<file path="src/rtl/uart_rx_fifo.sv">
// 8N1 UART receiver with first-word-fall-through byte FIFO and one-cycle error pulses.
// Define UART_RX_PARITY_EN to add an even-parity bit between data and stop.
module uart_rx_fifo #(
  parameter int BAUD_DIV   = 139,
  parameter int DEPTH_LOG2 = 2
) (
  input  logic                  clk,
  input  logic                  rst,
  input  logic                  uart_rxd,
  output logic [7:0]            rx_data,
  output logic                  rx_valid,
  input  logic                  rx_ready,
  output logic                  frame_err,
  output logic                  overrun,
  output logic [DEPTH_LOG2:0]   level
);
  localparam int          DEPTH   = 1 << DEPTH_LOG2;
  localparam logic [15:0] HALF_M1 = 16'(BAUD_DIV / 2 - 1);
  localparam logic [15:0] FULL_M1 = 16'(BAUD_DIV - 1);

  typedef enum logic [2:0] {
    S_IDLE,
    S_START,
    S_DATA,
`ifdef UART_RX_PARITY_EN
    S_PARITY,
`endif
    S_STOP,
    S_WAIT_IDLE
  } state_t;

  logic [1:0]  sync_q;
  logic        rxd_s;
  state_t      state_q, state_d;
  logic [15:0] cnt_q, cnt_d;
  logic [2:0]  idx_q, idx_d;
  logic [7:0]  shift_q, shift_d;
  logic        ferr_q, ferr_d, ovr_q, ovr_d;
  logic        stop_ok, par_bad;

  logic [DEPTH_LOG2:0]   wr_ptr_q, rd_ptr_q;
  logic [7:0]            mem_q [DEPTH];
  logic                  empty, full, push, pop;

  assign rxd_s = sync_q[1];

`ifdef UART_RX_PARITY_EN
  logic par_err_q, par_err_d;
  assign par_bad = par_err_q;
  always_ff @(posedge clk or posedge rst)
    if (rst) par_err_q <= 1'b0;
    else     par_err_q <= par_err_d;
`else
  assign par_bad = 1'b0;
`endif

  always_comb begin
    state_d = state_q;
    cnt_d   = cnt_q + 16'd1;
    idx_d   = idx_q;
    shift_d = shift_q;
    ferr_d  = 1'b0;
    stop_ok = 1'b0;
`ifdef UART_RX_PARITY_EN
    par_err_d = par_err_q;
`endif
    case (state_q)
      S_IDLE: begin
        cnt_d = '0;
        if (!rxd_s) state_d = S_START;
      end
      S_START: if (cnt_q == HALF_M1) begin
        cnt_d = '0;
        // a start bit that is gone by mid-bit is a line glitch
        if (rxd_s) state_d = S_IDLE;
        else begin
          state_d = S_DATA;
          idx_d   = '0;
        end
      end
      S_DATA: if (cnt_q == FULL_M1) begin
        cnt_d          = '0;
        shift_d[idx_q] = rxd_s;
        idx_d          = idx_q + 3'd1;
`ifdef UART_RX_PARITY_EN
        if (idx_q == 3'd7) state_d = S_PARITY;
`else
        if (idx_q == 3'd7) state_d = S_STOP;
`endif
      end
`ifdef UART_RX_PARITY_EN
      S_PARITY: if (cnt_q == FULL_M1) begin
        cnt_d     = '0;
        par_err_d = ^{shift_q, rxd_s};
        state_d   = S_STOP;
      end
`endif
      S_STOP: if (cnt_q == FULL_M1) begin
        cnt_d = '0;
        if (!rxd_s) begin
          ferr_d  = 1'b1;
          state_d = S_WAIT_IDLE;
        end else if (par_bad) begin
          ferr_d  = 1'b1;
          state_d = S_IDLE;
        end else begin
          stop_ok = 1'b1;
          state_d = S_IDLE;
        end
      end
      S_WAIT_IDLE: begin
        cnt_d = '0;
        if (rxd_s) state_d = S_IDLE;
      end
      default: state_d = S_IDLE;
    endcase
  end

  always_ff @(posedge clk or posedge rst) begin
    if (rst) begin
      sync_q  <= 2'b11;
      state_q <= S_IDLE;
      cnt_q   <= '0;
      idx_q   <= '0;
      shift_q <= '0;
      ferr_q  <= 1'b0;
      ovr_q   <= 1'b0;
    end else begin
      sync_q  <= {sync_q[0], uart_rxd};
      state_q <= state_d;
      cnt_q   <= cnt_d;
      idx_q   <= idx_d;
      shift_q <= shift_d;
      ferr_q  <= ferr_d;
      ovr_q   <= ovr_d;
    end
  end

  // extra pointer MSB distinguishes full from empty
  assign empty = (wr_ptr_q == rd_ptr_q);
  assign full  = (wr_ptr_q[DEPTH_LOG2] != rd_ptr_q[DEPTH_LOG2]) &&
                 (wr_ptr_q[DEPTH_LOG2-1:0] == rd_ptr_q[DEPTH_LOG2-1:0]);
  assign pop   = rx_ready & ~empty;
  assign push  = stop_ok & (~full | pop);
  assign ovr_d = stop_ok & full & ~pop;

  always_ff @(posedge clk or posedge rst) begin
    if (rst) begin
      wr_ptr_q <= '0;
      rd_ptr_q <= '0;
    end else begin
      if (push) wr_ptr_q <= wr_ptr_q + 1'b1;
      if (pop)  rd_ptr_q <= rd_ptr_q + 1'b1;
    end
  end

  always_ff @(posedge clk)
    if (push) mem_q[wr_ptr_q[DEPTH_LOG2-1:0]] <= shift_q;

  assign rx_data   = mem_q[rd_ptr_q[DEPTH_LOG2-1:0]];
  assign rx_valid  = ~empty;
  assign level     = wr_ptr_q - rd_ptr_q;
  assign frame_err = ferr_q;
  assign overrun   = ovr_q;
endmodule

</file>
<file path="config.mk">
export PLATFORM = ihp-sg13g2
export DESIGN_NAME = uart_rx_fifo
export DESIGN_NICKNAME = d
export VERILOG_FILES = /design/src/rtl/uart_rx_fifo.sv
export SDC_FILE = /design/constraint.sdc
export NUM_CORES = 1
export LEC_CHECK = 0
export BUFFER_PORTS_ARGS = -buffer_cell sg13g2_buf_2
export CORE_MARGIN = 20
export CORE_UTILIZATION = 40
export CTS_BUF_LIST = sg13g2_buf_8
export CTS_CLUSTER_SIZE = 6
export DETAILED_ROUTE_END_ITERATION = 16
export GPL_TIMING_DRIVEN = 0
export HOLD_SLACK_MARGIN = 0.03
export PLACE_DENSITY = 0.61
export SYNTH_ARGS = -nofsm -noshare
export SYNTH_HDL_FRONTEND = slang
export SYNTH_SLANG_ARGS = --single-unit
</file>
<file path="constraint.sdc">
create_clock -name clk -period 1.3 [get_ports clk]
set_clock_uncertainty 0.2 [all_clocks]
set_input_delay 0.13 -clock clk [delete_from_list [all_inputs] [get_ports clk]]
set_output_delay 0.13 -clock clk [all_outputs]
set_load 0.02 [all_outputs]
</file>
# Yosys cells after proc, flatten, opt, wreduce, memory -nomap -nowiden
# Memories as Yosys holds them, arrays and structs flattened.
# Cells that the tools add are included.
# word_totals
ff_bits,40
mem_bits_rw,32
in_bits,4
output_inout_bits,14
word_cells,78
memories,1
# mem_list
name,depth,width,rd,rd_clocked_by_memory_dff,wr,line,source
mem_q,4,8,1,0,1,42,logic [7:0] mem_q [DEPTH];
# classes
addsub,5
magnitude_cmp,2
n_eq_ne,17
mux,27
bitwise,8
reduce_logical,9
# ops
operator,count
case mux 16 bit (3 select lines),1
two-way mux 16 bit,2
two-way mux 3 bit,10
"adder 16 x 1 -> 16 bit, second input constant",1
"equality test 16 x 7 -> 1 bit, second input constant",1
"equality test 16 x 8 -> 1 bit, second input constant",1
case mux 3 bit (5 select lines),1
"!= test 2 bit, second input constant",7
"adder 3 x 1 -> 3 bit, second input constant",3
two-way mux 1 bit,9
bitwise mux 8 bit,1
"equality test 3 x 2 -> 1 bit, second input constant",2
"equality test 3 bit, second input constant",2
case mux 3 bit (2 select lines),1
AND reduction 6 bit,1
AND 1 bit,4
"< comparator 3 x 4 -> 1 bit, second input constant",1
AND reduction 4 bit,1
OR reduction 2 bit,2
demux 1 bit (select 3 bit),1
"equality test 3 x 1 -> 1 bit, second input constant",1
equality test 3 bit,1
"greater-or-equal comparator 3 x 1 -> 1 bit, second input constant",1
logical NOT 3 bit,1
other kinds (9),12

# Longest topological paths before layout
# Gate-level depths: netlist of the first run.
# depth
ltp_word,7
depth_mapped,8
depth_no_buf,5

# Least setup slack after synthesis of the first run
# No wires, ideal clock.
# synth_path
path_kind,register to register
from,register cnt_q[1]
to,memory mem_q[0][0]
setup_time_ns,0.122
t_arrival_ns,1.130
required_time_ns,0.978
setup_slack_ns,-0.152
stages_incl_launch_ff,8
path_buffers,2
path_cell_list,dfrbpq_1 > nor2b_1 > and4_1 > and3_1 > buf_8 > and4_1 > buf_8 > mux2_1
# synth_via
elab_chain_cells,6
# synth_rtl
element,line,source
from (decl),35,"logic [15:0] cnt_q, cnt_d;"
from (signal assigned),131,cnt_q <= cnt_d;
equality test 16 x 8 -> 1 bit,98,S_STOP: if (cnt_q == FULL_M1) begin
two-way mux 1 bit,98,
two-way mux 1 bit,67,case (state_q)
AND 1 bit,144,assign push = stop_ok & (~full | pop);
two-way mux 1 bit,158,if (push) mem_q[wr_ptr_q[DEPTH_LOG2-1:0]] <= shift_q;
two-way mux 1 bit (not written as such),158,
to (decl),42,
# Every way passes these cells.

# Final worst setup path of the first run
# layout_path
from,register state_q[1]
to,memory mem_q[3][0]
# layout_via
elab_chain_cells,5
# layout_rtl
element,line,source
from (decl),34,"state_t state_q, state_d;"
from (signal assigned),130,state_q <= state_d;
equality test 3 x 2 -> 1 bit,67,
two-way mux 1 bit,67,
AND 1 bit,144,
two-way mux 1 bit,158,
two-way mux 1 bit (not written as such),158,
# Every way passes these cells.

==> results of run 1 <==
==> layer usage <==
metal | global-route usage (%) | share of wire (%)
Metal2 | 13.4 | 58
Metal3 | 8.28 | 41
Metal4 | 0 | 1.5
Metal5 | 0 | 0
==> tightest hold or removal path: stages <==
cell   delay, ns
buf_2       0.06
inv_1       0.03
buf_1       0.16
==> kinds of logic after synthesis <==
logic type                count (synthesis)  share of synthesized area (%)
and+or+nand+nor                         105                           15.7
DFF                                      72                           56.2
muxes                                    50                           17.0
buffers and inverters                    27                           3.78
xor gates and xnor gates                 26                           6.01
AOI/OAI and AO/OA                         8                           1.24
other                                     1                          0.116
==> state kept, by name (all words and copies together), names as in the netlist <==
register / cells
mem_q: 32
rd_ptr_q: 3
idx_q: 3
cnt_q: 16
shift_q: 8
sync_q: 2
frame_err: 1
state_q: 3
overrun: 1
wr_ptr_q: 3
==> power by group <==
part	switching (mW)	internal (mW)	total (mW)
Clock	0.614	0.985	1.60
Sequential	0.0822	3.19	3.28
Combinational	0.264	0.310	0.573
==> what timing repair did <==
action | CTS | global route
setup buffers | 23 | 15
pin swaps | 23 | 18
gates resized for setup | 42 | 35
endpoints found under the setup margin | 66 | 74
hold buffers | 3 | 0
hold endpoints to repair | 6 | 0
==> worst paths after layout <==
check | slack [ns] | endpoint | depth (start not counted)
setup / recovery | -0.19 | mem_q[3][0]$_DFFE_PP_ | 8
hold / removal | 0.09 | shift_q[6]$_DFFE_PP0P_ | 3
setup reg to reg | -0.19 | mem_q[3][0]$_DFFE_PP_ | 8
hold reg to reg | 0.09 | wr_ptr_q[2]$_DFFE_PP0P_ | 1
max in group asynchronous | 0.22 | state_q[1]$_DFFE_PP0P_ | 5
min in group clk | 0.09 | wr_ptr_q[2]$_DFFE_PP0P_ | 1
==> layout by cell type (no fill, tap or decap), types with 3 or more instances in the layout <==
cell type / Yosys / layout
dfrbpq_1: 72 / 56
mux2_1: 42 / 42
buf_1: 6 / 36
tiehi: 1 / 32
buf_8: 2 / 30
inv_1: 13 / 26
nor2_1: 27 / 20
buf_2: 2 / 19
xnor2_1: 17 / 17
dfrbpq_2: 0 / 16
nand3_1: 13 / 13
nand4_1: 12 / 12
nand2_1: 16 / 10
xor2_1: 9 / 9
mux4_1: 8 / 8
buf_4: 4 / 7
nor2_2: 0 / 7
and2_1: 7 / 6
nand2_2: 0 / 6
nand2b_1: 5 / 5
nor4_2: 4 / 4
nor3_2: 0 / 4
a21oi_2: 0 / 3
dlygate4sd3_1: 0 / 3
==> through the flow <==
stage | setup slack, ns | hold slack [ns] | instance area (um2) | instances | setup TNS, ns
final | -0.194 | 0.0863 | 7940 | 418 | -6.58
after global routing | -0.290 | 0.0988 | 7940 | 418 | -12.14
after CTS | -0.211 | 0.0887 | 7670 | 405 | -7.86
after detailed placement | -0.530 | -0.0158 | 6770 | 350 | -15.09
after global placement | -0.308 | -0.0142 | 6670 | 337 | -20.66
after floorplan | -0.0836 | -0.0192 | 6520 | 320 | -1.82
==> area by class of cell <==
class                   count  area share [%]
tie cells                  32            2.93
clock inverters            15            1.03
clock buffers              17            5.05
inverters                  13           0.937
plain buffers              11            2.22
repair buffers             69            10.1
multi-input cells         189            32.9
flip-flops and latches     72            44.8
==> impl_metrics.yaml, run 1 <==
run_status:
  status: "finished, violations left"
  failed_checks: "max-fanout violations, negative setup slack"
pwr:
  powerDensity_nw_per_um2: 686
  leakagePower_nw: 499
  vdd_drop_max_v: 0.0130
  power.total_mw: 5.45
routing:
  count_of_tritonroute_iterations_in_the_first_routing_pass: 4
  dr_total_vias: 2324
  wirelength_um: 10000
  antenna_left: 0
  route.detailed.vias_per_inst: 5.56
  remaining_drc_errors: 0
  route.layer.metal2.wl_um: 5760
  detailedRoute.firstIterationViolations: 87
  length_of_routed_metal3_wiring_um: 4090
  drt-wirelength-per-cell_um: 23.9
  metal4RoutedLength_um: 149
final_layout:
  design.final.nets: 409
  antennaDiodeCount: 0
  layout.area.seq_um2: 3560
  final_core_utilization_pct: 52.6
  area_growth_syn_to_layout_pct: 26.4
  drive_above_1_share_pct: 25.1
  combined_area_of_the_multi_input_logic_cells_um2: 2610
  layout.filler_cells: 826
synth:
  synth_top_cells_by_count: "72 x dfrbpq_1, 42 x mux2_1, 27 x nor2_1, 17 x xnor2_1, 16 x nand2_1"
  synth_most_common_cell: "dfrbpq_1"
  synth_ff_type: "dfrbpq_1"
  yosysTopAreaCellShare_pct: 56.2
  ys_ff_latch: 72
  avgSynthCellArea_um2: 21.7
  post_synth_num_cell_types: 31
  post_synth_inst_count: 289
  netlist.top_cell.by_area: "dfrbpq_1"
  synth-seq-area-share_pct: 56.2
  top_area_cells_in_the_synthesized_netlist: "dfrbpq_1 56%, mux2_1 12%, mux4_1 4.9%"
  yosysWarnings: 1
  syn-cell-area_um2: 6280
critical_path:
  path_buf_inv: 3
  rr_startpoint: "state_q[1]$_DFFE_PP0P_"
  worst_setup_path_start_kind: "flop"
  arr_time_crit_path_ns: 1.40
  slowest_delay_ns: 0.25
  crit_type: "reg -> reg"
  slowest_stage: "dfrbpq_1"
  critPathMaxFanout: 8
  cpLargestDelayFamily: "simple AND/OR/NAND/NOR gates"
  cp_data_required_time_ns: 1.20
  worstPathCellList: "nand3b_1, nor2_2, and3_1, buf_8, nand4_1, buf_4, buf_16, mux2_1"
  critPathLaunch: "state_q[1]$_DFFE_PP0P_"
  endpoint_kind: "flop"
sta:
  timing_hold_violations_final: 0
  final.min_clock_period_ns: 1.49
  maxClockFrequency_ghz: 0.669
  drv_fanout: 1
  worst_slack_ns: -0.194
  actual_transition_at_the_worst_max_transition_pin_ns: 0.236
  timing.slew.headroom_pct: 90.6
  timing.final.crit_share_pct: 115
  setup-violations-final: 55
  timing_max_transition_violations_final: 0
  unrepaired_setup_endpoints_after_global_routing: "true"
global_routing:
  pin_count_of_the_biggest_net_entering_global_routing: 17
  track_usage_pct: 5.28
  grt_antenna_before_repair: 0
  grt.overflow.total: 0
  wire_length_of_the_first_global_routing_pass_um: 15800
  grt_pass1_vias: 2453
placed_design:
  place.port_buffers: 17
  place_congestion: 0.460
  place.detailed.hpwl_um: 6780
clocking:
  clock_tree_from_tritoncts: "built"
  clk_latency_ns: 0.23
  cts_root_buffer: "buf_8"
  clkTransAtPathRegs_ns: 0.03
  max-clock-path-buffers: 2
  cts_buffers: 17
  h-tree-depth: 4
  cts.sink_count: 72
floorplanning:
  dieHeight_um: 165
  rows: 32
  area_of_the_die_um2: 27300
  die_width_um: 165
  placeableCoreArea_um2: 15100
  tap-cell-count: 0
  design.portCount: 18
  floorplan.initialDensity_pct: 41.6
job:
  timing.max_cap.violations: 0
hold_path:
  hold_path_class: "in -> async"
Power figures use the tool's default switching activity.
==> inputs of run 2 (changes only) <==
--- a/config.mk
+++ b/config.mk
@@ -13,7 +13,7 @@
 export DETAILED_ROUTE_END_ITERATION = 16
 export GPL_TIMING_DRIVEN = 0
 export HOLD_SLACK_MARGIN = 0.03
-export PLACE_DENSITY = 0.61
+export PLACE_DENSITY = 0.59
 export SYNTH_ARGS = -nofsm -noshare
 export SYNTH_HDL_FRONTEND = slang
 export SYNTH_SLANG_ARGS = --single-unit
==> constraint.sdc (replaced) <==
create_clock -name clk -period 1.4 [get_ports clk]
set_clock_uncertainty 0.2 [all_clocks]
set_input_delay 0.14 -clock clk [delete_from_list [all_inputs] [get_ports clk]]
set_output_delay 0.14 -clock clk [all_outputs]
set_load 0.02 [all_outputs]
==> run 2 against run 1 <==
The run still ends with max-fanout violations, negative setup slack unresolved. Die area is the same. Core utilization shrank 2.0 points. Count of clock-buffer cells in the layout unchanged. Sequential power fell by 7.0%. Global-route usage is 0.12 points lower. Final cell count decreased by 2.6%. Critical path depth increased by 1. Highest routed layer unchanged.
==> impl_metrics.yaml, run 2 (synthesis gave the netlist of run 1 again) <==
sta:
  timing_max_transition_violations_final: 0
  final.min_clock_period_ns: 1.47
  maxClockFrequency_ghz: 0.682
  drv_fanout: 1
  timing.slew.headroom_pct: 89.2
  timing.final.crit_share_pct: 105
  setup-violations-final: 33
  worst_slack_ns: -0.0660
  timing_hold_violations_final: 0
  actual_transition_at_the_worst_max_transition_pin_ns: 0.271
  unrepaired_setup_endpoints_after_global_routing: "true"
critical_path:
  crit_type: "reg -> reg"
  cp_data_required_time_ns: 1.30
  worst-r2r-setup-slack_ns: -0.07
  worst_setup_path_start_kind: "flop"
  endpoint_kind: "flop"
  critPathMaxFanout: 8
  arr_time_crit_path_ns: 1.37
routing:
  dr_total_vias: 2336
  remaining_drc_errors: 0
  antenna_left: 0
  count_of_tritonroute_iterations_in_the_first_routing_pass: 4
  wirelength_um: 9840
  route.detailed.vias_per_inst: 5.74
  drt-wirelength-per-cell_um: 24.2
  detailedRoute.firstIterationViolations: 113
clocking:
  clkTransAtPathRegs_ns: 0.03
  cts_buffers: 17
  max-clock-path-buffers: 2
  h-tree-depth: 4
  cts_root_buffer: "buf_8"
  cts.sink_count: 72
  clock_tree_from_tritoncts: "built"
  clk_latency_ns: 0.22
final_layout:
  mostFrequentLayoutCell: "dfrbpq_1"
  largest_register_ffs: 32
  area_growth_syn_to_layout_pct: 21.6
  drive_above_1_share_pct: 20.4
  layout_common_cells: "58 x dfrbpq_1, 42 x mux2_1, 32 x tiehi"
  design.final.nets: 398
  antennaDiodeCount: 0
  final_cell_area_um2: 7640
pwr:
  leakagePower_nw: 509
  powerDensity_nw_per_um2: 651
  vdd_drop_max_v: 0.00846
floorplanning:
  area_of_the_die_um2: 27300
  floorplan.initialDensity_pct: 41.6
  rows: 32
  dieHeight_um: 165
  tap-cell-count: 0
  die_width_um: 165
  design.portCount: 18
  placeableCoreArea_um2: 15100
job:
  timing.max_cap.violations: 0
global_routing:
  track_usage_pct: 5.15
  pin_count_of_the_biggest_net_entering_global_routing: 17
  grt.overflow.total: 0
  grt_antenna_before_repair: 0
  grt_pass1_vias: 2443
  wire_length_of_the_first_global_routing_pass_um: 15500
run_status:
  status: "finished, violations left"
  failed_checks: "max-fanout violations, negative setup slack"
hold_path:
  hold_path_class: "in -> async"
placed_design:
  post_detailed_placement_cell_area_um2: 6770
  place_congestion: 0.465
  place.port_buffers: 17
  place_ws_ns: -0.358
  place.detailed.hpwl_um: 6740
## run 2: power by group
group	switching (mW)	total, mW	internal, mW
registers	0.0863	3.05	2.97
logic	0.210	0.419	0.209
clock network	0.590	1.51	0.915
total	0.886	4.98	4.09
## run 2: area by class of cell
type	count	area, um2
plain buffers	11	161
clock buffers	17	401
clock inverters	15	81.6
fillers	850	7460
inverters	13	70.8
multi-input cells	189	2560
flip-flops and latches	72	3550
tie cells	32	232
repair buffers	58	577
## run 2: final timing paths
kind	to	start	depth (start not counted)
max	mem_q[3][2]$_DFFE_PP_	state_q[0]$_DFFE_PP0P_	9
max reg2reg	mem_q[3][2]$_DFFE_PP_	state_q[0]$_DFFE_PP0P_	9
min in group clk	rd_ptr_q[2]$_DFFE_PP0P_	rd_ptr_q[2]$_DFFE_PP0P_	1
min reg2reg	rd_ptr_q[2]$_DFFE_PP0P_	rd_ptr_q[2]$_DFFE_PP0P_	1
min	wr_ptr_q[2]$_DFFE_PP0P_	rst	3
max in group asynchronous	sync_q[0]$_DFF_PP1_	rst	4
## run 2: worst max-delay path: stages (launching register included)
cell      delay (ns)
dfrbpq_1        0.21
buf_8           0.10
nand3b_1        0.11
nor2_1          0.08
and3_1          0.15
buf_8           0.08
nand4_1         0.09
buf_4           0.12
buf_16          0.08
mux2_1          0.13
## run 2: per-stage QoR
step	hold WS, ns	power [mW]	TNS [ns]	util [%]	cells
3_5_place_dp	-0.0133	3.39	-7.26	44.9	351
4_1_cts	0.0836	4.96	-1.30	49.7	398
3_3_place_gp	-0.0148	3.38	-10.99	44.2	337
5_1_grt	0.100	5.14	-3.47	50.6	407
2_1_floorplan	-0.0164	3.31	0	-	320
6_report	0.0874	4.98	-1.22	50.6	407
## run 2: layer usage
metal   GRT usage, %  routed length, um
Metal4             0                188
Metal5             0                  0
Metal2          13.6               5610
Metal3          7.71               4040
## run 2: timing repair
item,CTS,global route
gates resized for setup,23,18
setup buffers,15,10
hold buffers,3,0
hold endpoints to repair,5,0
pin swaps,9,16
endpoints found under the setup margin,54,58
